### src/rtl/binary_to_bcd_pkg.sv
// Shared constants and elaboration-time helpers for the binary-to-BCD converter.
package binary_to_bcd_pkg;

  localparam int DIGIT_W     = 4;
  localparam int ADD3_THRESH = 5;

  // Number of decimal digits needed to represent 2^bin_w - 1 (at least one).
  function automatic int full_digits(input int bin_w);
    logic [63:0] v;
    int          n;
    v = (64'd1 << bin_w) - 64'd1;
    n = 0;
    for (int i = 0; i < 20; i++) begin
      if (v != 64'd0) begin
        n++;
        v = v / 64'd10;
      end
    end
    if (n == 0) n = 1;
    return n;
  endfunction

  function automatic logic [63:0] pow10(input int n);
    logic [63:0] p;
    p = 64'd1;
    for (int i = 0; i < n; i++) p = p * 64'd10;
    return p;
  endfunction

endpackage

### src/rtl/binary_to_bcd_dd.sv
// Purely combinational double-dabble core: one add-3/shift stage per input bit.
module binary_to_bcd_dd
  import binary_to_bcd_pkg::*;
#(
  parameter int BIN_W       = 4,
  parameter int FULL_DIGITS = 2
) (
  input  logic [BIN_W-1:0]               bin_num,
  output logic [DIGIT_W*FULL_DIGITS-1:0] bcd_full
);

  localparam int ACC_W = DIGIT_W * FULL_DIGITS;

  logic [ACC_W-1:0] stage [BIN_W+1];

  assign stage[0] = '0;

  genvar gi, gj;
  generate
    for (gi = 0; gi < BIN_W; gi++) begin : g_step
      logic [ACC_W-1:0] adj;
      for (gj = 0; gj < FULL_DIGITS; gj++) begin : g_dig
        assign adj[DIGIT_W*gj +: DIGIT_W] =
          (stage[gi][DIGIT_W*gj +: DIGIT_W] >= DIGIT_W'(ADD3_THRESH))
            ? stage[gi][DIGIT_W*gj +: DIGIT_W] + 4'd3
            : stage[gi][DIGIT_W*gj +: DIGIT_W];
      end
      // The accumulator is sized for the full input range, so the bit
      // shifted out of the top is always zero and can be dropped.
      assign stage[gi+1] = ACC_W'({adj, bin_num[BIN_W-1-gi]});
    end
  endgenerate

  assign bcd_full = stage[BIN_W];

endmodule

### src/rtl/binary_to_bcd.sv
// Registered binary-to-BCD converter, one cycle latency.
// Optional ovf output enabled by defining BINARY_TO_BCD_OVF_EN.
module binary_to_bcd
  import binary_to_bcd_pkg::*;
#(
  parameter int BIN_W  = 4,
  parameter int DIGITS = 1
) (
  input  logic                      clk,
  input  logic                      rst,
  input  logic                      in_valid,
  input  logic [BIN_W-1:0]          bin_num,
  output logic                      out_valid,
  output logic [DIGIT_W*DIGITS-1:0] bcd
`ifdef BINARY_TO_BCD_OVF_EN
  ,
  output logic                      ovf
`endif
);

  // Core is at least DIGITS wide so truncation never needs zero padding.
  localparam int FD = (full_digits(BIN_W) > DIGITS) ? full_digits(BIN_W) : DIGITS;

  logic [DIGIT_W*FD-1:0]     acc_full;
  logic [DIGIT_W*DIGITS-1:0] bcd_q, bcd_d;
  logic                      out_valid_q;
  logic                      unused_acc;

  binary_to_bcd_dd #(
    .BIN_W      (BIN_W),
    .FULL_DIGITS(FD)
  ) u_dd (
    .bin_num (bin_num),
    .bcd_full(acc_full)
  );

  assign unused_acc = ^acc_full;
  assign bcd_d      = in_valid ? acc_full[DIGIT_W*DIGITS-1:0] : bcd_q;

  always_ff @(posedge clk or posedge rst) begin
    if (rst) begin
      bcd_q       <= '0;
      out_valid_q <= 1'b0;
    end else begin
      bcd_q       <= bcd_d;
      out_valid_q <= in_valid;
    end
  end

  assign bcd       = bcd_q;
  assign out_valid = out_valid_q;

`ifdef BINARY_TO_BCD_OVF_EN
  logic ovf_q, ovf_d;

  assign ovf_d = in_valid ? (64'(bin_num) >= pow10(DIGITS)) : ovf_q;

  always_ff @(posedge clk or posedge rst) begin
    if (rst) begin
      ovf_q <= 1'b0;
    end else begin
      ovf_q <= ovf_d;
    end
  end

  assign ovf = ovf_q;
`endif

endmodule

### config.mk
export PLATFORM = asap7
export DESIGN_NAME = binary_to_bcd
export DESIGN_NICKNAME = d
export VERILOG_FILES = /design/src/rtl/binary_to_bcd_pkg.sv /design/src/rtl/binary_to_bcd_dd.sv /design/src/rtl/binary_to_bcd.sv
export SDC_FILE = /design/constraint.sdc
export NUM_CORES = 1
export LEC_CHECK = 0
export ABC_AREA = 1
export BUFFER_PORTS_ARGS = -buffer_cell BUFx4_ASAP7_75t_R
export CORE_AREA = 0.5 0.5 4.6 4.8
export CORNER = TC
export CTS_CLUSTER_SIZE = 28
export DETAILED_ROUTE_END_ITERATION = 8
export DIE_AREA = 0 0 5.1 5.3
export PLACE_DENSITY = 0.6
export SETUP_SLACK_MARGIN = 10.0
export SLEW_MARGIN = 10
export SYNTH_ARGS = -nofsm -noshare
export SYNTH_HDL_FRONTEND = slang
export SYNTH_HIERARCHICAL = 1
export SYNTH_MINIMUM_KEEP_SIZE = 0
export SYNTH_SLANG_ARGS = --single-unit
### constraint.sdc
# times in ps, capacitances in fF
create_clock -name clk -period 157 [get_ports clk]
set_clock_uncertainty 10 [all_clocks]
set_input_delay 23.55 -clock clk [delete_from_list [all_inputs] [get_ports clk]]
set_output_delay 23.55 -clock clk [all_outputs]
set_load 5 [all_outputs]
==> results.ini <==
[status]
status = complete, but fails checks
violations = negative setup slack

[clock_tree]
cts_tree = built
cts_inserted_buffers = 3
insertion_delay_ps = 35
root_buffer = BUFx2
clk_path_buf_depth = 2
htreeDepth = 1
cts_num_sinks = 5
path_clk_slew_ps = 12

[cells_and_area]
areaGrowthSynthToFinish_pct = 66.2
final_core_util = 0.442
antenna_cells = 0
fillers = 100
fin_nets = 62
drive_gt1_frac = 0.537

[die]
dieHeight_um = 5.30
dieArea_um2 = 27.0
io_pins = 12
core_area_um2 = 16.4
start_util = 0.266
die_w_um = 5.10
rows = 15

[routing]
ant_nets = 0
firstDrtPassIters = 1
drtIter0Drc = 0
drc = 0
post_drt_wl_per_cell_um = 0.655
drt-vias-per-instance = 3.55
dr_total_vias = 298
totalWireLength_um = 55

[critical_path]
crit_required_ps = 123
path_class = reg2out
slowest_delay_ps = 60
worstPathArrival_ps = 133
cp_num_buf_inv = 2
cp-start-kind = register
slowest_stage = DFFASRHQNx1
cp-end-kind = primary output
critPathTopFamily = flip-flops
worst-path-max-fanout = 2
path_cells = INVx1 > BUFx6f

[synth]
yosysWarnings = 33
avgSynthCellArea_um2 = 0.141
syn_area_um2 = 4.36
postSynthCellCount = 31

[pwr]
pwr-share-comb = 0.335
sequentialPowerShare = 0.297
ir_worst_vdd_uv = 2810
p_per_area_nw_per_um2 = 15300
p_leak_nw = 5.43
clock_power_share = 0.368
swShare = 0.318
internal-power_mw = 0.0758
power.net_switching_mw = 0.0354

[timing]
fmaxAchievable_mhz = 5990
maxSlewViolCount = 0
rsz0062_at_grt = yes
setup_tns_ps = -38.7
fin_crit_ps = 167
fin_crit_sh = 1.06
tightest_slew_ps = 41.5
finalSetupViolations = 5
maxSlewHeadroom = 0.870
holdWs_ps = 3.79
hold_viol_final = 0
layout_setup_ws_ps = -9.94

[global_route]
grt_pass1_vias = 303
grt_max_degree = 10
gr-total-overflow = 0
grt_pass1_wl_um = 103
track_usage = 0.0347

[placement]
io_buffers = 11
routabilityCongestion = 0.472
place_hpwl_um = 44.2

[worst_hold_path]
hold_path.class = in2reg

[flow_run]
drv_cap = 0

## layer usage
metal | wire, um | track usage | part of all wire | vias to the layer above
M3 | 26 | 0.0575 | 0.47 | 14
M1 | - | - | - | 125
M4 | 4 | 0.00531 | 0.073 | 5
M6 | 0 | 0 | 0 | 0
M7 | 0 | 0 | 0 | -
M5 | 5 | 0.0483 | 0.091 | 0
M2 | 18 | 0.0625 | 0.33 | 154
## power groups by stage
| stage | Combinational [mW] | Clock, mW | Sequential (mW) |
|---|---|---|---|
| 2_1_floorplan | 0.0198 | 0 | 0.0338 |
| 3_3_place_gp | 0.0283 | 0 | 0.0340 |
| 3_5_place_dp | 0.0284 | 0 | 0.0341 |
| 4_1_cts | 0.0365 | 0.0415 | 0.0331 |
| 5_1_grt | 0.0388 | 0.0429 | 0.0332 |
| 6_report | 0.0373 | 0.0409 | 0.0331 |
## state kept, by name, indices dropped and copies added (netlist names)
register	count
out_valid	1
bcd	4
## worst paths after layout
kind,start,end,slack (ps),cells past startpoint
max reg2reg,bcd[2],bcd[2],18,3
min reg2reg,bcd[3],bcd[3],60,2
max in group asynchronous,rst,bcd[0],117,3
max,bcd[0],bcd[0],-10,2
min in group asynchronous,rst,out_valid,9,3
min,bin_num[0],bcd[0],4,3
## cells in the final DEF, fill, tap and decap left out
| cell | count |
|---|---|
| AND2x4 | 1 |
| BUFx2 | 6 |
| BUFx3 | 5 |
| BUFx4 | 6 |
| BUFx6f | 5 |
| DFFASRHQNx1 | 5 |
| INVx1 | 8 |
| INVx2 | 1 |
| NAND2x1 | 1 |
| NAND2x2 | 5 |
| NOR2x1 | 1 |
| OAI21x1 | 5 |
| TIEHIx1 | 5 |
## worst register-to-register path: stages (launching register included)
cell and delay (ps):
DFFASRHQNx1 61, BUFx3 23, BUFx3 17, OAI21x1 11
## through the flow
step | power [mW] | setup slack (ps) | cells | cell area (um2)
after detailed placement | 0.0625 | 12.5 | 73 | 6.15
after global placement | 0.0623 | 13.1 | 73 | 6.15
after global routing | 0.115 | -14.9 | 84 | 7.25
after floorplan | 0.0536 | 33.5 | 34 | 4.49
after CTS | 0.111 | -10.6 | 83 | 7.16
final | 0.111 | -9.94 | 84 | 7.25
## what timing repair did
action / CTS / global route
endpoints found under the hold margin: 6 / 0
endpoints found under the setup margin: 5 / 5
hold buffers: 2 / 0
resized for setup: 10 / 0
setup buffers: 4 / 1
## cell type report
| type | instances | area [um2] | share of cell area |
|---|---|---|---|
| Inverter | 9 | 0.408 | 0.0563 |
| Tie cell | 5 | 0.219 | 0.0302 |
| Timing Repair Buffer | 18 | 1.92 | 0.266 |
| Tap cell | 30 | 0.875 | 0.121 |
| Clock buffer | 4 | 0.292 | 0.0402 |
| Multi-Input combinational cell | 13 | 1.63 | 0.225 |
| Sequential cell | 5 | 1.90 | 0.262 |
No activity file was read; power rests on OpenSTA's default activity.
